[src/rtl/axi_stream_width_down_if.sv]
// Generic AXI-stream bundle: data beat with packet framing (sop/eop), error flag,
// byte modulus on the final beat (0 = all bytes valid) and a sideband control field.
interface if_axi_stream #(
  parameter int DAT_BYTS = 8,
  parameter int CTL_BITS = 8
);
  localparam int MOD_BITS = (DAT_BYTS > 1) ? $clog2(DAT_BYTS) : 1;

  logic                  val;
  logic                  rdy;
  logic                  sop;
  logic                  eop;
  logic                  err;
  logic [MOD_BITS-1:0]   mod;
  logic [CTL_BITS-1:0]   ctl;
  logic [DAT_BYTS*8-1:0] dat;

  modport source (output val, sop, eop, err, mod, ctl, dat, input rdy);
  modport sink   (input val, sop, eop, err, mod, ctl, dat, output rdy);
endinterface

[src/rtl/axi_stream_width_down.sv]
// Downsizing AXI-stream converter: holds one wide input beat and replays it as
// RATIO (or fewer, for a short eop beat) narrow output beats with full throughput.
module axi_stream_width_down #(
  parameter int IN_BYTS  = 16,
  parameter int OUT_BYTS = 8,
  parameter int CTL_BITS = 8
) (
  input  logic         i_clk,
  input  logic         i_rst,
  if_axi_stream.sink   i_axi,
  if_axi_stream.source o_axi
);
  localparam int RATIO     = IN_BYTS / OUT_BYTS;
  localparam int OUT_BITS  = OUT_BYTS * 8;
  localparam int CNT_W     = (RATIO > 1) ? $clog2(RATIO) : 1;
  localparam int NB_W      = $clog2(IN_BYTS + 1);
  localparam int OUT_MOD_W = (OUT_BYTS > 1) ? $clog2(OUT_BYTS) : 1;

  generate
    if (RATIO < 2 || RATIO * OUT_BYTS != IN_BYTS) begin : g_bad_ratio
      $fatal(1, "axi_stream_width_down: IN_BYTS must be an integer multiple >= 2 of OUT_BYTS");
    end
  endgenerate

  typedef enum logic {EMPTY, SEND} state_t;

  state_t                         state;
  logic [RATIO-1:0][OUT_BITS-1:0] held_dat;
  logic                           held_eop;
  logic                           held_err;
  logic [NB_W-1:0]                nbytes;
  logic [CNT_W-1:0]               last;
  logic [CNT_W-1:0]               cnt;

  logic                           slice_done;
  logic                           beat_done;
  logic                           take;
  logic [NB_W-1:0]                in_nbytes;
  logic [CNT_W-1:0]               in_last;
  logic                           in_single_eop;
  logic [CNT_W-1:0]               next_cnt;
  logic                           next_eop;

  function automatic logic [OUT_MOD_W-1:0] tail_mod(input logic [NB_W-1:0] nb);
    return OUT_MOD_W'(int'(nb) % OUT_BYTS);
  endfunction

  // Input is accepted only when the held beat is free or its final slice leaves this cycle.
  assign slice_done = o_axi.val && o_axi.rdy;
  assign beat_done  = slice_done && (cnt == last);
  assign i_axi.rdy  = !i_rst && (state == EMPTY || beat_done);
  assign take       = i_axi.val && i_axi.rdy;

  always_comb begin
    in_nbytes = NB_W'(IN_BYTS);
    if (i_axi.eop && i_axi.mod != '0) in_nbytes = NB_W'(i_axi.mod);
    in_last       = CNT_W'((int'(in_nbytes) + OUT_BYTS - 1) / OUT_BYTS - 1);
    in_single_eop = i_axi.eop && (in_last == '0);
  end

  assign next_cnt = cnt + CNT_W'(1);
  assign next_eop = held_eop && (next_cnt == last);

  always_ff @(posedge i_clk) begin
    if (i_rst) begin
      state     <= EMPTY;
      held_dat  <= '0;
      held_eop  <= 1'b0;
      held_err  <= 1'b0;
      nbytes    <= '0;
      last      <= '0;
      cnt       <= '0;
      o_axi.val <= 1'b0;
      o_axi.sop <= 1'b0;
      o_axi.eop <= 1'b0;
      o_axi.err <= 1'b0;
      o_axi.mod <= '0;
      o_axi.ctl <= '0;
      o_axi.dat <= '0;
    end else if (take) begin
      // Slice 0 goes straight to the output register, so no bubble between beats.
      state     <= SEND;
      held_dat  <= i_axi.dat;
      held_eop  <= i_axi.eop;
      held_err  <= i_axi.err;
      nbytes    <= in_nbytes;
      last      <= in_last;
      cnt       <= '0;
      o_axi.val <= 1'b1;
      o_axi.sop <= i_axi.sop;
      o_axi.eop <= in_single_eop;
      o_axi.err <= i_axi.err && in_single_eop;
      o_axi.mod <= in_single_eop ? tail_mod(in_nbytes) : '0;
      o_axi.ctl <= i_axi.ctl;
      o_axi.dat <= i_axi.dat[OUT_BITS-1:0];
    end else if (beat_done) begin
      state     <= EMPTY;
      o_axi.val <= 1'b0;
      o_axi.sop <= 1'b0;
      o_axi.eop <= 1'b0;
      o_axi.err <= 1'b0;
      o_axi.mod <= '0;
    end else if (slice_done) begin
      cnt       <= next_cnt;
      o_axi.sop <= 1'b0;
      o_axi.eop <= next_eop;
      o_axi.err <= held_err && next_eop;
      o_axi.mod <= next_eop ? tail_mod(nbytes) : '0;
      o_axi.dat <= held_dat[next_cnt];
    end
  end
endmodule

[src/flat_wrapper.sv]
// flat-port wrapper written by rule: the top's interface ports become plain ports
module axi_stream_width_down_flat 
#(
  parameter int IN_BYTS  = 16,
  parameter int OUT_BYTS = 8,
  parameter int CTL_BITS = 8
)
  (i_clk, i_rst, i_axi_val, i_axi_sop, i_axi_eop, i_axi_err, i_axi_mod, i_axi_ctl, i_axi_dat, i_axi_rdy, o_axi_val, o_axi_sop, o_axi_eop, o_axi_err, o_axi_mod, o_axi_ctl, o_axi_dat, o_axi_rdy);
  if_axi_stream #(.DAT_BYTS(IN_BYTS), .CTL_BITS(CTL_BITS)) i_axi_i ();
  if_axi_stream #(.DAT_BYTS(OUT_BYTS), .CTL_BITS(CTL_BITS)) o_axi_i ();
  input  logic i_clk;
  input  logic i_rst;
  input wire logic [$bits(i_axi_i.val)-1:0] i_axi_val;
  input wire logic [$bits(i_axi_i.sop)-1:0] i_axi_sop;
  input wire logic [$bits(i_axi_i.eop)-1:0] i_axi_eop;
  input wire logic [$bits(i_axi_i.err)-1:0] i_axi_err;
  input wire logic [$bits(i_axi_i.mod)-1:0] i_axi_mod;
  input wire logic [$bits(i_axi_i.ctl)-1:0] i_axi_ctl;
  input wire logic [$bits(i_axi_i.dat)-1:0] i_axi_dat;
  output wire logic [$bits(i_axi_i.rdy)-1:0] i_axi_rdy;
  output wire logic [$bits(o_axi_i.val)-1:0] o_axi_val;
  output wire logic [$bits(o_axi_i.sop)-1:0] o_axi_sop;
  output wire logic [$bits(o_axi_i.eop)-1:0] o_axi_eop;
  output wire logic [$bits(o_axi_i.err)-1:0] o_axi_err;
  output wire logic [$bits(o_axi_i.mod)-1:0] o_axi_mod;
  output wire logic [$bits(o_axi_i.ctl)-1:0] o_axi_ctl;
  output wire logic [$bits(o_axi_i.dat)-1:0] o_axi_dat;
  input wire logic [$bits(o_axi_i.rdy)-1:0] o_axi_rdy;
  assign i_axi_i.val = i_axi_val;
  assign i_axi_i.sop = i_axi_sop;
  assign i_axi_i.eop = i_axi_eop;
  assign i_axi_i.err = i_axi_err;
  assign i_axi_i.mod = i_axi_mod;
  assign i_axi_i.ctl = i_axi_ctl;
  assign i_axi_i.dat = i_axi_dat;
  assign i_axi_rdy = i_axi_i.rdy;
  assign o_axi_val = o_axi_i.val;
  assign o_axi_sop = o_axi_i.sop;
  assign o_axi_eop = o_axi_i.eop;
  assign o_axi_err = o_axi_i.err;
  assign o_axi_mod = o_axi_i.mod;
  assign o_axi_ctl = o_axi_i.ctl;
  assign o_axi_dat = o_axi_i.dat;
  assign o_axi_i.rdy = o_axi_rdy;
  axi_stream_width_down #(.IN_BYTS(IN_BYTS), .OUT_BYTS(OUT_BYTS), .CTL_BITS(CTL_BITS)) u_core (.i_clk(i_clk), .i_rst(i_rst), .i_axi(i_axi_i), .o_axi(o_axi_i));
endmodule
[config.mk]
export PLATFORM = ihp-sg13g2
export DESIGN_NAME = axi_stream_width_down_flat
export DESIGN_NICKNAME = d
export VERILOG_FILES = /design/src/rtl/axi_stream_width_down_if.sv /design/src/rtl/axi_stream_width_down.sv /design/src/flat_wrapper.sv
export SDC_FILE = /design/constraint.sdc
export NUM_CORES = 1
export LEC_CHECK = 0
export BUFFER_PORTS_ARGS = -buffer_cell sg13g2_buf_2
export CORE_MARGIN = 24
export CORE_UTILIZATION = 40
export DETAILED_ROUTE_END_ITERATION = 10
export GPL_ROUTABILITY_DRIVEN = 0
export SLEW_MARGIN = 20
export SYNTH_ARGS = -nofsm -noshare
export SYNTH_HDL_FRONTEND = slang
export SYNTH_SLANG_ARGS = --single-unit
[constraint.sdc]
create_clock -name i_clk -period 1.5 [get_ports i_clk]
set_clock_uncertainty 0.15 [all_clocks]
set_input_delay 0.3 -clock i_clk [delete_from_list [all_inputs] [get_ports i_clk]]
set_output_delay 0.3 -clock i_clk [all_outputs]
set_load 0.005 [all_outputs]
[ihp-sg13g2_excerpts/config.mk]
# Some lines of ihp-sg13g2/config.mk
# A value set with ?= is a default, which the design's own settings replace.
export DONT_USE_CELLS += \
sg13g2_lgcp_1 \
sg13g2_sighold \
sg13g2_slgcp_1 \
sg13g2_dfrbp_2
export IO_PLACER_V ?= Metal2
export IO_PLACER_H ?= Metal3
export CORE_MARGIN ?= 17.5
export PLACE_DENSITY ?= 0.65
export MIN_ROUTING_LAYER    ?= Metal2
export MAX_ROUTING_LAYER    ?= Metal5
[ihp-sg13g2_excerpts/tech.lef]
# Some lines of ihp-sg13g2/lef/sg13g2_tech.lef
LAYER Metal2
  TYPE ROUTING ;
  DIRECTION VERTICAL ;
  PITCH 0.48 ;
  WIDTH 0.20 ;
END Metal2
LAYER Metal3
  TYPE ROUTING ;
  DIRECTION HORIZONTAL ;
  PITCH 0.42 ;
  WIDTH 0.20 ;
END Metal3
LAYER Metal4
  TYPE ROUTING ;
  DIRECTION VERTICAL ;
  PITCH 0.48 ;
  WIDTH 0.20 ;
END Metal4
LAYER Metal5
  TYPE ROUTING ;
  DIRECTION HORIZONTAL ;
  PITCH 0.42 ;
  WIDTH 0.20 ;
END Metal5
# Some lines of ihp-sg13g2/lef/sg13g2_stdcell.lef
SITE CoreSite
  CLASS CORE ;
  SIZE 0.48 BY 3.78 ;
END CoreSite
[ihp-sg13g2_excerpts/setRC.tcl]
# Some lines of ihp-sg13g2/setRC.tcl
# Resistance in kohm and capacitance in pF, per um of wire. Final timing uses extracted values instead.
set_layer_rc -layer Metal2 -resistance 2.53519E-03 -capacitance 1.69121E-04
set_layer_rc -layer Metal3 -resistance 1.54329E-03 -capacitance 1.82832E-04
set_layer_rc -layer Metal4 -resistance 6.31424E-04 -capacitance 1.66454E-04
set_layer_rc -layer Metal5 -resistance 6.84051E-04 -capacitance 8.57431E-05
set_wire_rc -signal -resistance 2.07259E-03 -capacitance 1.73072E-04
set_wire_rc -clock -resistance 2.48603E-03 -capacitance 1.44812E-04
[ihp-sg13g2_excerpts/cells.lib]
/* Excerpt of the cell library that the flow read, with its values unchanged. Cells: for some kinds
   of gate, the type with the most total area after synthesis of the first run. It also covers part
   of the worst setup path after layout of the first run. Some of that path's arcs have their delay
   table, with only the index points near the path's slews and loads. Other cells, attributes and
   tables are omitted. */
/* ihp-sg13g2/lib/sg13g2_stdcell_typ_1p20V_25C.lib */
library (sg13g2_stdcell_typ_1p20V_25C) {
  delay_model : table_lookup;
  capacitive_load_unit (1,pf);
  leakage_power_unit : "1pW";
  time_unit : "1ns";
  voltage_unit : "1V";
  nom_temperature : 25;
  nom_voltage : 1.2;
  operating_conditions (sg13g2_stdcell_typ_1p20V_25C) {
    process : 1;
    temperature : 25;
    voltage : 1.2;
  }
  lu_table_template (TIMING_DELAY_7x7ds1) {
    variable_1 : input_net_transition;
    variable_2 : total_output_net_capacitance;
  }
  cell (sg13g2_a21oi_2) {
    area : 14.5152;
    pin (Y) {
      direction : "output";
      function : "!((A1*A2)+B1)";
      timing () {
        related_pin : "A2";
        timing_sense : negative_unate;
        timing_type : combinational;
        cell_fall (TIMING_DELAY_7x7ds1) {
          index_1 ("0.0966, 0.174");
          index_2 ("0.001, 0.0468");
          values ( \
            "0.0687005, 0.175312", \
            "0.0866366, 0.20758" \
          );
        }
      }
    }
    pin (A1) {
      direction : "input";
      capacitance : 0.00581304;
      rise_capacitance : 0.00575811;
      fall_capacitance : 0.00586796;
    }
    pin (A2) {
      direction : "input";
      capacitance : 0.00608028;
      rise_capacitance : 0.00617136;
      fall_capacitance : 0.0059892;
    }
    pin (B1) {
      direction : "input";
      capacitance : 0.00564011;
      rise_capacitance : 0.00578165;
      fall_capacitance : 0.00549856;
    }
  }
  cell (sg13g2_buf_8) {
    area : 23.5872;
    pin (X) {
      direction : "output";
      function : "A";
      timing () {
        related_pin : "A";
        timing_sense : positive_unate;
        timing_type : combinational;
        cell_rise (TIMING_DELAY_7x7ds1) {
          index_1 ("0.0186, 0.0966, 0.174");
          index_2 ("0.001, 0.1872");
          values ( \
            "0.0558704, 0.128711", \
            "0.0936785, 0.167695", \
            "0.118276, 0.194256" \
          );
        }
        cell_fall (TIMING_DELAY_7x7ds1) {
          index_1 ("0.0186, 0.0966");
          index_2 ("0.001, 0.1872");
          values ( \
            "0.0630408, 0.128584", \
            "0.100198, 0.166951" \
          );
        }
      }
    }
    pin (A) {
      direction : "input";
      capacitance : 0.00856578;
      rise_capacitance : 0.00870885;
      fall_capacitance : 0.00842272;
    }
  }
  cell (sg13g2_dfrbpq_1) {
    area : 48.9888;
    cell_leakage_power : 510.516;
    pin (Q) {
      direction : "output";
      function : "IQ";
    }
    pin (CLK) {
      direction : "input";
      capacitance : 0.00276968;
      rise_capacitance : 0.00296935;
      fall_capacitance : 0.00253673;
    }
    pin (D) {
      direction : "input";
      capacitance : 0.00141962;
      rise_capacitance : 0.00140953;
      fall_capacitance : 0.00142972;
    }
    pin (RESET_B) {
      direction : "input";
      capacitance : 0.00508666;
      rise_capacitance : 0.00509659;
      fall_capacitance : 0.00507838;
    }
    ff (IQ,IQN) {
      clear : "RESET_B'";
      clocked_on : "CLK";
      next_state : "D";
    }
  }
  cell (sg13g2_dfrbpq_2) {
    area : 50.8032;
    pin (Q) {
      direction : "output";
      function : "IQ";
      timing () {
        related_pin : "CLK";
        timing_sense : non_unate;
        timing_type : rising_edge;
        cell_rise (TIMING_DELAY_7x7ds1) {
          index_1 ("0.0186, 0.0966");
          index_2 ("0.001, 0.0468");
          values ( \
            "0.167479, 0.239245", \
            "0.205028, 0.276785" \
          );
        }
      }
    }
    pin (CLK) {
      direction : "input";
      capacitance : 0.00277906;
      rise_capacitance : 0.00297907;
      fall_capacitance : 0.00254571;
    }
    pin (D) {
      direction : "input";
      capacitance : 0.00142328;
      rise_capacitance : 0.00141333;
      fall_capacitance : 0.00143324;
    }
    pin (RESET_B) {
      direction : "input";
      capacitance : 0.00513072;
      rise_capacitance : 0.00514108;
      fall_capacitance : 0.00512209;
    }
    ff (IQ,IQN) {
      clear : "RESET_B'";
      clocked_on : "CLK";
      next_state : "D";
    }
  }
  cell (sg13g2_mux2_1) {
    area : 18.144;
    cell_leakage_power : 246.339;
    pin (X) {
      direction : "output";
      function : "(!S*A0)+(S*A1)";
    }
    pin (A0) {
      direction : "input";
      capacitance : 0.00278055;
      rise_capacitance : 0.00282301;
      fall_capacitance : 0.00273808;
    }
    pin (A1) {
      direction : "input";
      capacitance : 0.00288461;
      rise_capacitance : 0.0029269;
      fall_capacitance : 0.00284232;
    }
    pin (S) {
      direction : "input";
      capacitance : 0.00505031;
      rise_capacitance : 0.00509659;
      fall_capacitance : 0.00500403;
    }
  }
  cell (sg13g2_nand3_1) {
    area : 9.072;
    cell_leakage_power : 87.1848;
    pin (Y) {
      direction : "output";
      function : "!(A*B*C)";
    }
    pin (A) {
      direction : "input";
      capacitance : 0.00287977;
      rise_capacitance : 0.00291574;
      fall_capacitance : 0.0028438;
    }
    pin (B) {
      direction : "input";
      capacitance : 0.00300949;
      rise_capacitance : 0.00311491;
      fall_capacitance : 0.00290407;
    }
    pin (C) {
      direction : "input";
      capacitance : 0.00297917;
      rise_capacitance : 0.00310025;
      fall_capacitance : 0.00285809;
    }
  }
  cell (sg13g2_nor2_2) {
    area : 10.8864;
    pin (Y) {
      direction : "output";
      function : "!(A+B)";
      timing () {
        related_pin : "B";
        timing_sense : negative_unate;
        timing_type : combinational;
        cell_rise (TIMING_DELAY_7x7ds1) {
          index_1 ("0.0186, 0.0966, 0.174");
          index_2 ("0.001, 0.0234, 0.039");
          values ( \
            "0.0310609, 0.0993172, 0.144975", \
            "0.0515849, 0.133242, 0.179925", \
            "0.062146, 0.161613, 0.212425" \
          );
        }
      }
    }
    pin (A) {
      direction : "input";
      capacitance : 0.00580332;
      rise_capacitance : 0.0057576;
      fall_capacitance : 0.00584904;
    }
    pin (B) {
      direction : "input";
      capacitance : 0.00560432;
      rise_capacitance : 0.00575112;
      fall_capacitance : 0.00545751;
    }
  }
  cell (sg13g2_nor2b_1) {
    area : 9.072;
    cell_leakage_power : 130.258;
    pin (Y) {
      direction : "output";
      function : "!(A+!B_N)";
    }
    pin (A) {
      direction : "input";
      capacitance : 0.00292348;
      rise_capacitance : 0.00299738;
      fall_capacitance : 0.00284958;
    }
    pin (B_N) {
      direction : "input";
      capacitance : 0.00226593;
      rise_capacitance : 0.00229613;
      fall_capacitance : 0.00223574;
    }
  }
  cell (sg13g2_o21ai_1) {
    area : 9.072;
    cell_leakage_power : 126.64;
    pin (Y) {
      direction : "output";
      function : "!((A1+A2)*B1)";
    }
    pin (A1) {
      direction : "input";
      capacitance : 0.00337155;
      rise_capacitance : 0.00346418;
      fall_capacitance : 0.00327892;
    }
    pin (A2) {
      direction : "input";
      capacitance : 0.0033406;
      rise_capacitance : 0.00352754;
      fall_capacitance : 0.00315366;
    }
    pin (B1) {
      direction : "input";
      capacitance : 0.00320963;
      rise_capacitance : 0.00329962;
      fall_capacitance : 0.00311964;
    }
  }
  cell (sg13g2_xnor2_1) {
    area : 14.5152;
    pin (Y) {
      direction : "output";
      function : "!(A^B)";
      timing () {
        related_pin : "A";
        timing_sense : non_unate;
        timing_type : combinational;
        cell_rise (TIMING_DELAY_7x7ds1) {
          index_1 ("0.0186, 0.0966, 0.174");
          index_2 ("0.001, 0.0234");
          values ( \
            "0.0543961, 0.186415", \
            "0.0819378, 0.218583", \
            "0.0990472, 0.246367" \
          );
        }
      }
    }
    pin (A) {
      direction : "input";
      capacitance : 0.00562179;
      rise_capacitance : 0.00565498;
      fall_capacitance : 0.0055886;
    }
    pin (B) {
      direction : "input";
      capacitance : 0.00508831;
      rise_capacitance : 0.00510961;
      fall_capacitance : 0.00506701;
    }
  }
}
# Word level (Yosys, flattened, before mapping)
# Cells that the tools add are included.
[op_classes]
addsub = 5
magnitude_cmp = 1
n_eq_ne = 3
n_mux = 22
bitwise = 4
n_reduce_logical = 19
[op_table]
columns = ["cell", "n"]
rows = [
  ["64-bit two-way mux", 5],
  ["3-bit two-way mux", 5],
  ["1-bit two-way mux", 11],
  ["1-bit logical AND", 9],
  ["6-bit by 1-bit subtractor with 7-bit output, second input constant", 1],
  ["5-bit by 4-bit adder with 6-bit output, second input constant", 1],
  ["5-bit two-way mux", 1],
  ["2-bit AND reduction", 2],
  ["2-bit nonzero test", 2],
  ["4-bit nonzero test", 1],
  ["1-bit NOT", 3],
  ["3-bit nonzero test", 1],
  ["3-bit OR reduction", 1],
  ["1-bit equality test", 2],
  ["1-bit by 2-bit less-than comparator with 1-bit output, second input constant", 1],
  ["2-bit != test, second input constant", 1],
  ["2-bit OR reduction", 1],
  ["1-bit adder", 1],
  ["1-bit adder, second input constant", 1],
  ["1-bit AND", 1],
  ["1-bit logical NOT", 1],
  ["1-bit logical OR", 1],
  ["1-bit subtractor, second input constant", 1],
]
[word_totals]
register_bits = 214
elab_cells = 68

# Logic depth before layout (Yosys ltp)
# Gate-level depths: netlist of the first run.
[depth]
ltp_word = 13
mapped_depth = 8
ltp_nobuf = 4

# Least setup slack after synthesis of the first run
# OpenSTA, ideal clock, no wires.
[synth_timing]
path_type = "register to register"
start = "register u_core.cnt"
end = "register u_core.held_dat[73] in the netlist's numbering"
setup_ns = 0.122
t_arrival_ns = 0.996
setup_slack_ns = 0.232
path_stages_with_launch = 9
n_path_buf = 4
cell_sequence = "dfrbpq_1 buf_8 xnor2_1 a21o_2 buf_8 nand2_2 buf_8 buf_16 mux2_1"
[synth_between]
elab_chain_len = 5
[synth_lines]
columns = ["element", "line", "text"]
rows = [
  ["start: declaration", "axi_stream_width_down.sv:33", "logic [CNT_W-1:0] cnt;"],
  ["start signal: assignment", "axi_stream_width_down.sv:104", "cnt <= next_cnt;"],
  ["1-bit equality test", "axi_stream_width_down.sv:50", "assign beat_done = slice_done && (cnt == last);"],
  ["1-bit logical AND", "axi_stream_width_down.sv:50", ""],
  ["1-bit logical OR", "axi_stream_width_down.sv:51", "assign i_axi.rdy = !i_rst && (state == EMPTY || beat_done);"],
  ["1-bit logical AND", "axi_stream_width_down.sv:51", ""],
  ["1-bit logical AND", "axi_stream_width_down.sv:52", "assign take = i_axi.val && i_axi.rdy;"],
  ["end signal: assignment", "axi_stream_width_down.sv:83", "held_dat <= i_axi.dat;"],
  ["end: declaration", "axi_stream_width_down.sv:28", "logic [RATIO-1:0][OUT_BITS-1:0] held_dat;"],
]
# No other way between the ends.
# A chain may end at the register's enable or synchronous reset.

# Worst setup path in the final report of the first run
[layout_timing]
start = "register u_core.cnt"
end = "output i_axi_rdy"
[layout_between]
elab_chain_len = 4
[layout_lines]
columns = ["element", "line", "text"]
rows = [
  ["1-bit equality test", "axi_stream_width_down.sv:50", ""],
  ["1-bit logical AND", "axi_stream_width_down.sv:50", ""],
  ["1-bit logical OR", "axi_stream_width_down.sv:51", ""],
  ["1-bit logical AND", "axi_stream_width_down.sv:51", ""],
  ["end: declaration", "flat_wrapper.sv:20", "output wire logic [$bits(i_axi_i.rdy)-1:0] i_axi_rdy;"],
]
# No other way between the ends.

# The excerpt's cells in the synthesized netlist of the first run
[synth_cells_by_type]
columns = ["cell", "n", "total_area_um2"]
rows = [
  ["dfrbpq_1", 214, 10483.6],
  ["mux2_1", 138, 2503.9],
  ["nand3_1", 132, 1197.5],
  ["nor2b_1", 74, 671.3],
  ["o21ai_1", 71, 644.1],
  ["buf_8", 15, 353.8],
  ["a21oi_2", 1, 14.5],
  ["xnor2_1", 1, 14.5],
  ["other types (20)", 301, 2520.1],
  ["all cells", 947, 18403.4],
]

# Cell delays on the worst setup path of the routed design of the first run
# Extracted parasitics: loads include the wires, and delays are computed at the effective capacitance, not at the whole load.
[layout_launch]
path_type = "register to output"
launch_clk_at_ns = 0.2984
[layout_path_arcs]
columns = ["cell", "arc", "edges", "input_wire_delay_ns", "in_slew_ns", "load_pF", "cell_delay_ns"]
rows = [
  ["dfrbpq_2", "CLK->Q", "rise->rise", 0.0000, 0.0271, 0.0119, 0.1886],
  ["xnor2_1", "A->Y", "rise->rise", 0.0001, 0.0380, 0.0135, 0.1353],
  ["a21oi_2", "A2->Y", "rise->fall", 0.0001, 0.1366, 0.0165, 0.1165],
  ["buf_8", "A->X", "fall->fall", 0.0002, 0.0754, 0.0172, 0.0959],
  ["nor2_2", "B->Y", "fall->rise", 0.0001, 0.0238, 0.0114, 0.0643],
  ["buf_8", "A->X", "rise->rise", 0.0002, 0.0640, 0.0163, 0.0839],
]
[layout_path_end]
t_arrival_ns = 0.9842
t_required_ns = 1.0500
setup_slack_ns = 0.0658

==> results.txt, run 1 <==
The hold violation count in the final report is 0. The wire length on Metal3 came out at 18200 um. For the worst setup path, the data arrival time is 980 ps. The critical path contains buffers and inverters numbering 2 combined.

Among all stages on the critical path, the largest delay is contributed by sg13g2_dfrbpq_2. The half-perimeter wire length of the detailed placement result came out at 32500 um. For this floorplan the total number of well-tap instances is 0. The internal power of the cells totals 11.7 mW.

The number of warnings reported in the yosys synthesis log came out at 1. Clock tree synthesis inserted a total of 32 buffers. The most used flip-flop cell after synthesis is sg13g2_dfrbpq_1. On the worst path, the slowest cell contributes a delay of roughly 190 ps. The overall fraction of global-route tracks in use came out at 0.0750. Setup repair after global routing could not meet its margin everywhere. For this design the static power due to leakage is 1490 nW.

The later pin in the worst-skew pair is clocked with a latency of 300 ps. The number of placed cells counting well taps is ~1400. The worst slew margin relative to its limit is 0.899. The pin count of the biggest net entering global routing came out at 9. By area the synthesized netlist is led by sg13g2_dfrbpq_1, sg13g2_mux2_1, sg13g2_nand3_1. In this run the power spent charging and discharging nets is 2.25 mW. The total negative slack for setup checks came out at 0 ps.

Of the post-synthesis cell area, the dominant cell type holds 0.570. The startpoint identified for the worst hold timing path is i_axi_dat[40]. The initial antenna violation count is 0.

The share of total power in the clock network came out at 0.328. The sink count of the clock tree came out at 214. After the last flow step, the layout net total stands at 1626. The final cycle utilization of the critical path came out at 0.956. The area growth from synthesis to layout is 28.7%. The initial utilization of the core area, before any placement, comes to 0.406. The sequential fraction of design power is 0.596. The total grt overflow is 0. Excluding fillers, the count of instances in the completed layout stands at 1479. The required time of the worst setup path came out at 1050 ps. The final total power is 14.0 mW. Across all layers, the routed design uses 7588 vias. In this run the worst path has a maximum fanout of 3. STA classifies the critical path endpoint as an output port. The post-detailed-route via-to-cell ratio is 5.13. The switching power share of the total came out at 0.161. Among all cell types in the netlist, the one instantiated most often is sg13g2_dfrbpq_1. The dominant cell type by area after synthesis is sg13g2_dfrbpq_1. The synthesized cell area came out at around 18000 um2. The core region area is between 40000 and 50000 um2. The number of global-route vias before repair is between 8000 and 9000. After detailed routing, the total wire length is 40000 um. Dividing total power by cell area gives a power density of 589 nW/um2. Each instance of the synthesized netlist takes up on average 19.4 um2. The die covers 68900 um2. The share of the Yosys chip area taken by registers is 0.570. The number of max-fanout violations in the final report is 0. In this run the worst setup path begins at u_core.cnt. By startpoint and endpoint, the worst setup path is classified as reg2out. The number of I/O port buffers is 226. The count of inserted antenna diode cells came out at 0.

In the final layout, the share of cells above drive strength 1 is 0.222. The detailed router put a total of 21300 um of wire on Metal2. The x dimension of the die came out at 262 um. The I/O pin total is 227. Setup violations remaining at the end of the flow were counted as 0. The cell that appears most often on the critical path is sg13g2_buf_8. The pre-antenna-repair detailed-routing pass consisted of 4 iterations. The clock transition at the registers of the reported paths came out at 30 ps. CTS placed an instance of sg13g2_buf_8 at the clock tree root. STA classifies the critical path startpoint as a register. The DRC violations left is 0.

The first global-routing pass estimated 59100 um of wire. The peak ir drop on the vdd network came out at 7.48 mV. The register bit total from synthesis is 214.

Counting distinct cell types in the post-synthesis netlist gives 28. Of the total power, combinational logic draws 0.076. The initial detailed-routing violation count is 341. The gate family responsible for the most delay along the worst path is flip-flops. The transition at the pin with the smallest max-transition slack is between 200 and 300 ps.

The tightest min-delay check is of the in2reg type. The count of antenna-violating nets left after detailed routing came out at 0. The worst register-to-register path begins at u_core.last. The synthesized instance count is roughly 950. In this run the number of H-tree levels came out at 2.

The run finished with clean final reports. The final critical delay including setup and external delays came out at about 1400 ps. TritonCTS built the clock tree. The max-capacitance violation count is 0. Summed over all nets, wire length on Metal4 after detailed routing comes to about 450 um. Counting instances in the post-synthesis netlist gives the leading cell types as sg13g2_dfrbpq_1, sg13g2_mux2_1, sg13g2_nand3_1. The die is 262 um tall. The floorplan has 56 rows. The number of pins with negative max-slew slack in the final report came to 0. Walking the worst path, the cells encountered are xnor2_1 > a21oi_2 > buf_8 > nor2_2 > buf_8.

The top achievable clock speed is 697 MHz. The final-layout fill cell count is 2570. The routed length per instance is 27.1 um.

The buffer depth of the longest clock path came out at 3.
[worst paths after layout]
kind / depth (start not counted) / slack, ps / endpoint
worst max-delay path: 5 / 70 / i_axi_rdy
worst min-delay path: 3 / 30 / u_core.held_dat[40]
worst max register to register: 7 / 90 / u_core.o_axi.dat[33]
worst min register to register: 2 / 140 / u_core.held_dat[50]
[worst min-delay path: stages]
cell	delay, ps
sg13g2_buf_2	60
sg13g2_nand3_1	50
sg13g2_o21ai_1	40
[logic make-up after synthesis]
kind of cell           share of synthesized area
AO/OA/AOI/OAI                             0.0488
XOR/XNOR                                 0.00158
buffers and inverters                     0.0785
flip-flops                                 0.570
multiplexers                               0.136
other                                   0.000394
AND/OR/NAND/NOR                            0.165
[layout make-up]
type	count	area, um2	share of cell area
Clock buffer	33	1390	0.0586
Clock inverter	1	7.26	0.000306
Sequential cell	214	10500	0.443
Tie cell	214	1550	0.0656
Multi-Input combinational cell	593	6480	0.274
Timing Repair Buffer	353	3380	0.143
Inverter	71	386	0.0163
[sequential cells by signal, indices dropped and copies added (netlist names)]
name,count
u_core.o_axi.eop,1
u_core.last,1
u_core.o_axi.val,1
u_core.o_axi.sop,1
u_core.cnt,1
u_core.o_axi.mod,3
u_core.o_axi.ctl,8
u_core.held_dat,128
u_core.o_axi.dat,64
u_core.held_eop,1
u_core.held_err,1
u_core.nbytes,3
u_core.o_axi.err,1
[cell usage in the layout, fill, tap and decap left out, drive strengths merged, types with 3 or more instances in the layout]
cell type and instances:
nand2b 3, nand2 132, buf 381, inv 72, nand3 132, dlygate4sd3 5, a21oi 14, nor2b 74
a221oi 5, o21ai 71, dfrbpq 214, and2 5, tiehi 214, nand4 7, mux2 138
[repair_timing]
action	in CTS	in global routing
gates cloned	0	0
endpoints found under the hold margin	0	5
endpoints found under the setup margin	1	115
gates resized for setup	5	16
setup buffers	4	6
hold buffers	0	5
pin swaps	2	8
[power by group through the flow]
stage,combinational [mW],clock [mW],sequential [mW]
after floorplan,0.660,0,8.34
after global placement,1.02,0,8.38
after detailed placement,1.03,0,8.38
after CTS,1.04,4.64,8.32
after global routing,1.17,4.86,8.35
final,1.06,4.58,8.32
[metal layers]
metal | global-route usage | up-vias | part of all wire
Metal1 | - | 4201 | -
Metal2 | 0.182 | 3333 | 0.53
Metal3 | 0.124 | 54 | 0.46
Metal4 | 0 | 0 | 0.011
Metal5 | 0 | - | 0
[per-stage QoR]
step	area [um2]	worst slack [ps]	hold slack, ps	util
2_1_floorplan	19900	232	126	-
3_3_place_gp	22000	-65.7	137	0.487
3_5_place_dp	22000	-41.9	140	0.487
4_1_cts	23500	5.07	2.95	0.518
5_1_grt	23700	-39.5	-0.113	0.523
6_report	23700	65.8	28.9	0.523
No activity file was read; power rests on OpenSTA's default activity.
==> run 2: changes to the inputs <==
Settings changed: REMOVE_ABC_BUFFERS set to 1.
==> run 2 against run 1 <==
Against the previous run: global-route usage up 0.11 points; total power about the same; final area hardly changed; fmax is 0.41% lower.
==> results.txt, run 2 (same netlist as run 1, synthesis figures left out) <==
The run finished with clean final reports. The clock transition at the registers of the reported paths came out at 30 ps. The first global-routing pass estimated 60000 um of wire. For this floorplan the total number of well-tap instances is 0. The initial antenna violation count is 0.

The half-perimeter wire length of the detailed placement result is ~33000 um. The startpoint identified for the worst register-to-register timing path is u_core.last. The first-pass detailed-route iteration total came out at 4. The worst setup path is launched from a register. The number of antenna diodes in the final layout is 0. The required time of the worst setup path came out at ~1500 ps. The DRC violations left came out at 0. The post-placement worst setup slack is -274 ps. The largest registers in the layout are u_core.held_dat x128, u_core.o_axi.dat x64, u_core.o_axi.ctl x8. The number of H-tree levels is 2. The sum of Metal4 wire segment lengths after detailed routing came out at 652 um. The final total power came out at 13.9 mW. The endpoint identified for the worst register-to-register timing path is u_core.o_axi.ctl[6]. The flop-to-flop setup slack is 60 ps. VDD sags by at most 14.2 mV.

The number of global-route vias before repair is roughly 8200. The total negative slack for setup checks is 0 ps. The count of vias placed by the detailed router came out at between 7000 and 8000. The ratio of cells with drive above 1 in the final layout came out at 0.222.

The routed wire length is 40400 um. Row generation in the floorplan step produced 56 rows. The final critical-path setup slack is 59.9 ps. The wire length on Metal3 came out at 19100 um.

The final critical delay including setup and external delays is between 1000 and 1500 ps. CTS placed an instance of sg13g2_buf_8 at the clock tree root. Leaving out fill and tap cells, the most frequent cell in the layout is sg13g2_buf_2.

The power density over cell area came out at approximately 590 nW/um2. The static leakage power is 1500 nW. The starting density of the core is 0.406. The buffer depth of the longest clock path came out at 3. More flip-flops sit in one register than any other, and that register is u_core.held_dat. The peak fanout along the critical path is 8. In the global route stage, overall resource usage came out at 0.0761. The critical path start-end classification is reg2reg.

Setup violations remaining at the end of the flow were counted as 0. The height of the chip is 262 um. The hold violation count in the final report came out at 0. The number of buffers inserted for hold repair after clock tree synthesis came out at 0. Tracing the worst setup path back leads to its startpoint at u_core.last. For this design the top-level I/O count stands at 227. The total grt overflow came out at 0. The final core utilization is 0.523. The die is about 260 um wide. Setup repair after global routing could not meet its margin everywhere.

The max-capacitance violation count is 0. The total die area is 68900 um2. The transition at the pin with the smallest max-transition slack came out at 308 ps. The worst pin sits at a relative slew slack of 0.877. The number of pins with negative max-slew slack in the final report came out at 0. The flip-flop count of the largest register, all copies and words added came out at about 130. The top achievable clock speed is 694 MHz.

The number of cell instances on the worst register-to-register path is 7. Buffers placed on the I/O ports in this run total 226. The clock tree from TritonCTS is built. In this run the standard cell core region covers 45300 um2.

The count of antenna-violating nets left after detailed routing is 0. The critical path ends at u_core.o_axi.ctl[6]. For this run, the post-layout net count is around 1600. The routed length per instance is ~27 um. In the finished design, the share of the clock period the worst path needs comes to 0.960. The initial detailed-routing violation count came out at 224. In the layout the commonest cells are sg13g2_buf_2, sg13g2_tiehi, sg13g2_dfrbpq_1.

The critical path data arrival time is 1470 ps. The number of placed cells counting well taps is about 1400. The clock latency reported for the late side of the worst-skew pair came out at 310 ps.

Counting the buffers created by CTS gives 32. Relative to the synthesized area, the layout overhead comes to 28.8%. The sink count of the clock tree came out at 214. The post-detailed-route via-to-cell ratio is 5.10.

The endpoint kind of the worst setup timing path is a register. The number of max-fanout violations in the final report came to 0. The number of cells in the finished layout apart from fillers is 1477. The pin count of the biggest net entering global routing is 9. The sum of routed wire segments on Metal2 is 20600 um. The worst hold path belongs to the class in2reg.
-- run 2: worst max-delay path, stage by stage, from the launching register on --
cell and delay [ps]:
sg13g2_dfrbpq_2 200, sg13g2_xnor2_1 140, sg13g2_buf_2 110, sg13g2_a21o_2 170, sg13g2_nand2_2 110, sg13g2_buf_4 180
sg13g2_buf_8 110, sg13g2_mux2_1 150
-- run 2: power by group --
group	total [mW]	internal (mW)	switching, mW
clock	4.58	2.94	1.63
sequential	8.32	8.20	0.129
combinational	1.05	0.556	0.489
-- run 2: worst min-delay path by stage --
stage	from	endpoint	slack, ps	depth (start not counted)
after floorplan	u_core.nbytes[0]	u_core.nbytes[0]	120	2
after global placement	u_core.held_dat[8]	u_core.held_dat[8]	140	2
after detailed placement	u_core.held_dat[1]	u_core.held_dat[1]	140	2
after CTS	i_axi_dat[32]	u_core.held_dat[32]	4	3
after global routing	i_axi_dat[108]	u_core.held_dat[108]	1	2
final	i_axi_dat[32]	u_core.held_dat[32]	30	3
-- run 2: repair_timing --
action,in CTS,in global routing
gates cloned,0,0
setup buffers,2,7
gates resized for setup,6,10
pin swaps,1,9
setup endpoints to repair,8,153
-- run 2: per-stage QoR --
stage | instance area (um2) | hold slack (ps)
floorplan | 18900 | 125
global placement | 22200 | 138
detailed placement | 22200 | 141
CTS | 23600 | 4.47
global route | 23700 | 1.24
finish | 23700 | 26.7
-- run 2: layout make-up --
cell class,instances,area (um2)
clock buffers,33,1390
clock inverters,1,7.26
tie cells,214,1550
multi-input cells,593,6470
inverters,71,386
repair buffers,351,3410
flip-flops and latches,214,10500
fillers,2538,21600
-- run 2: layer usage --
metal   track usage  part of all wire  vias up
Metal3        0.132              0.47       79
Metal5            0                 0        -
Metal1            -                 -     4181
Metal4     0.000753             0.016        0
Metal2        0.176              0.51     3273
==> run 3: changes to the inputs <==
Settings changed: ABC_AREA set to 1.
==> run 3 against run 2 <==
Against the previous run: clock-buffer cell count did not move; worst setup slack got worse by 18 ps; global-route usage rose by 0.11 points; non-clock buffer count rose by 89; highest routed layer unchanged; largest power group unchanged; largest cell class unchanged; critical endpoint is now u_core.o_axi.dat[20]; wire length rose by 2.1%; combinational power rose by 25%; sequential share of layout area fell by 2.7 points; synthesized cell count rose by 23%; sequential power barely moved; synthesized area rose by 0.13%; critical path depth rose by 4.
==> results.txt, run 3 <==
The total number of placement rows is 56. Of all cell types, the one taking the most synthesized area is sg13g2_dfrbpq_1. The path with the worst hold slack has its endpoint at u_core.held_dat[118]. The overall fraction of global-route tracks in use is 0.0772. The sum of routed wire segments on Metal2 came out at ~22000 um. The first routing iteration left roughly 480 violations.

The critical path startpoint category is a register. The fraction of the yosys area taken by sequential cells came out at 0.569. The final cycle utilization of the critical path came out at 0.972. The number of buffers created by CTS is 32. The core region area is 45400 um2. The multi-input combinational cell area came out at 6170 um2. The final number of setup-violating endpoints came out at 0. The share of synthesized area in the top cell type comes to 0.569. The worst slew margin relative to its limit came out at 0.904. The layout overhead on the synthesized area is 36.9%. Buffers placed on the I/O ports in this run total 226. The total negative slack for setup checks came out at 0 ps.

Summed over all nets, wire length on Metal3 after detailed routing comes to 18700 um. Across the placement rows, the number of tap cells is 0. The register with the most flip-flops in the layout has 128 of them.

The x dimension of the die is 263 um. The net count reported at finish came out at 1912. The gate family responsible for the most delay along the worst path is buffers and inverters.

The power density over cell area is ~560 nW/um2. The global-route wire length before repair is 62300 um. The starting density of the core came out at 0.406.

The post-placement worst setup slack is -112 ps. Synthesis handed over a netlist of about 1200 instances. The routed wire length is 41300 um.

The final total power is 14.2 mW. The peak fanout along the critical path came out at 8. The cell sitting at the root of the clock tree is a sg13g2_buf_8. The buffering stage count on the worst path with inverters included came out at 5. For this run, the number of Yosys warnings is 1. The filler cells instantiated in the layout total between 2000 and 3000. Each instance of the synthesized netlist takes up on average roughly 16 um2. The clock latency reported for the late side of the worst-skew pair came out at 300 ps. The DRC violations left came out at 0. The worst register-to-register path begins at u_core.last. Setup repair after global routing could not meet its margin everywhere. Entering global routing, the biggest net connects 9 pins. The number of global-route vias before repair came out at between 9000 and 10000. By count the netlist is led by sg13g2_dfrbpq_1, sg13g2_o21ai_1, sg13g2_a21oi_1. The sum of Metal4 wire segment lengths after detailed routing came out at between 500 and 600 um. The run finished with clean final reports. Sorting the synthesized cells by area gives the leading types as sg13g2_dfrbpq_1, sg13g2_o21ai_1, sg13g2_a21oi_1. The largest single stage delay on the critical path is around 190 ps. STA classifies the critical path endpoint as a register. The clock transition at the registers of the reported paths came out at ~30 ps. The cell with the largest stage delay on the worst path is sg13g2_dfrbpq_2. At the pin with the least slew margin, the transition time is roughly 240 ps.

The final core utilization came out at 0.555. The number of cells in the finished layout apart from fillers is 1765. The ratio of cells with drive above 1 in the final layout came out at 0.223. The flop-to-flop setup slack came out at about 42 ps.

Pin placement for this block handled about 230 I/O pins. Traced cell by cell, the critical path runs through xnor2_1 > nand2_2 > nand2_2 > nand3_1 > buf_4 > buf_8 > buf_2 > buf_8 > buf_1 > a21oi_1 > a21oi_1. The top achievable clock speed came out at 686 MHz. For this design, the sink count on the clock tree is ~210. The largest registers in the layout are u_core.held_dat x128, u_core.o_axi.dat x64, u_core.o_axi.ctl x8. The commonest register cell after synthesis is sg13g2_dfrbpq_1.

In this run, synthesis produced a sequential element count of 214. The first-pass detailed-route iteration total came out at 4. The origin of the worst min-delay path is i_axi_dat[118].

The count of antenna-violating nets left after detailed routing came out at 0. The worst hold path was traced through 3 stages. The analysis attributes to cell leakage a power of 1420 nW.

TritonCTS built the clock tree. The hold violation count in the final report is 0. The worst register-to-register path ends at u_core.o_axi.dat[20]. The path class of the tightest hold or removal check is in2reg. Measured along the y axis, the die boundary spans 263 um.

The required time of the worst setup path came out at approximately 1500 ps. The number of max-fanout violations in the final report is 0. The final critical-path setup slack came out at 42.0 ps.

The number of H-tree levels came out at 2. The count of vias placed by the detailed router is 8893. The count of inserted antenna diode cells came out at 0. No sink is reached through more buffers than the 3 on the longest clock path. The post-layout instance area came out at approximately 25000 um2.

The post-detailed-route via-to-cell ratio is 5.04. The total die area is 69000 um2. Counting flops per register, the top entry is u_core.held_dat. The most common cell after layout, fill and taps aside is sg13g2_buf_2. The critical path starts at u_core.last.

The netlist uses 24 different library cells. The initial antenna violation count is 0. After global routing the overflow that remains totals 0. After detailed placement, the design holds a cell count of 1686. The peak ir drop on the vdd network is between 15 and 20 mV.

The combined flip-flop and latch cell area is 10500 um2. The synthesized cell area came out at 18400 um2. The number of pins with negative max-slew slack in the final report is 0. The setup path with the least slack is of type reg2reg.

The routed length per instance is 23.4 um. The worst hold margin is 21.1 ps. By instance count, the leading cell after synthesis is sg13g2_dfrbpq_1. The post-placement cell area came out at 22600 um2. The library cells used most frequently in the layout, excluding fill and tap cells, are sg13g2_buf_2, sg13g2_tiehi, sg13g2_dfrbpq_1. For the worst setup path, the data arrival time is 1490 ps. The max-capacitance violation count came out at 0. The half-perimeter wire length of the detailed placement result is 33300 um.

The final critical delay including setup and external delays came out at 1460 ps. Counting cells, the worst reg-to-reg path comes to 11.
[run 3: cell count changes after synthesis, moves of 10 or more]
| cell | previous run | this run |
|---|---|---|
| sg13g2_nor2_1 | 2 | 132 |
| sg13g2_buf_4 | 1 | 30 |
| sg13g2_nand3_1 | 132 | 8 |
| sg13g2_inv_1 | 71 | 145 |
| sg13g2_mux2_1 | 138 | 0 |
| sg13g2_nand2_1 | 131 | 150 |
| sg13g2_buf_2 | 25 | 11 |
| sg13g2_buf_1 | 20 | 30 |
| sg13g2_o21ai_1 | 71 | 208 |
| sg13g2_a21oi_1 | 13 | 201 |
| sg13g2_nor2b_1 | 74 | 4 |
[run 3: layer usage]
layer | share of wire | track usage
Metal5 | 0 | 0
Metal3 | 0.45 | 0.128
Metal2 | 0.53 | 0.187
Metal4 | 0.014 | 0
[run 3: layout make-up]
cell class	instances	share of cell area
multi-input cells	717	0.244
repair buffers	440	0.191
tie cells	214	0.0616
clock inverters	1	0.000288
flip-flops and latches	214	0.416
inverters	146	0.0320
clock buffers	33	0.0550
[run 3: power breakdown]
part | internal (mW) | switching (mW)
clock network | 2.94 | 1.62
registers | 8.19 | 0.107
logic | 0.619 | 0.694
[run 3: logic make-up (layout without fill, tap and decap cells)]
| logic type | after synthesis | after routing | synth area share |
|---|---|---|---|
| AOI/OAI and AO/OA | 410 | 410 | 0.202 |
| and+or+nand+nor | 306 | 306 | 0.125 |
| buffers and inverters | 231 | 620 | 0.103 |
| DFF | 214 | 214 | 0.569 |
| other | 1 | 214 | 0.000394 |
| xor gates and xnor gates | 1 | 1 | 0.000788 |
[run 3: worst max path at each step]
stage / endpoint / slack (ps) / cells past startpoint
floorplan: u_core.o_axi.dat[0] / -8640 / 6
global placement: u_core.o_axi.dat[40] / -70 / 8
detailed placement: u_core.o_axi.dat[44] / -110 / 8
CTS: u_core.o_axi.mod[1] / 2 / 10
global route: u_core.held_dat[6] / -50 / 11
finish: u_core.o_axi.dat[20] / 40 / 11
[run 3: tightest hold or removal path: cells and delay by family]
| kind | cells | cell delay [ps] |
|---|---|---|
| AOI/OAI and AO/OA | 1 | 40 |
| buffers and inverters | 1 | 60 |
| and+or+nand+nor | 1 | 40 |
[run 3: repair_timing]
action	in CTS	in global routing
pin swaps	1	9
endpoints found under the hold margin	36	1
setup buffers	0	11
endpoints found under the setup margin	41	198
hold buffers	36	1
resized for setup	9	86
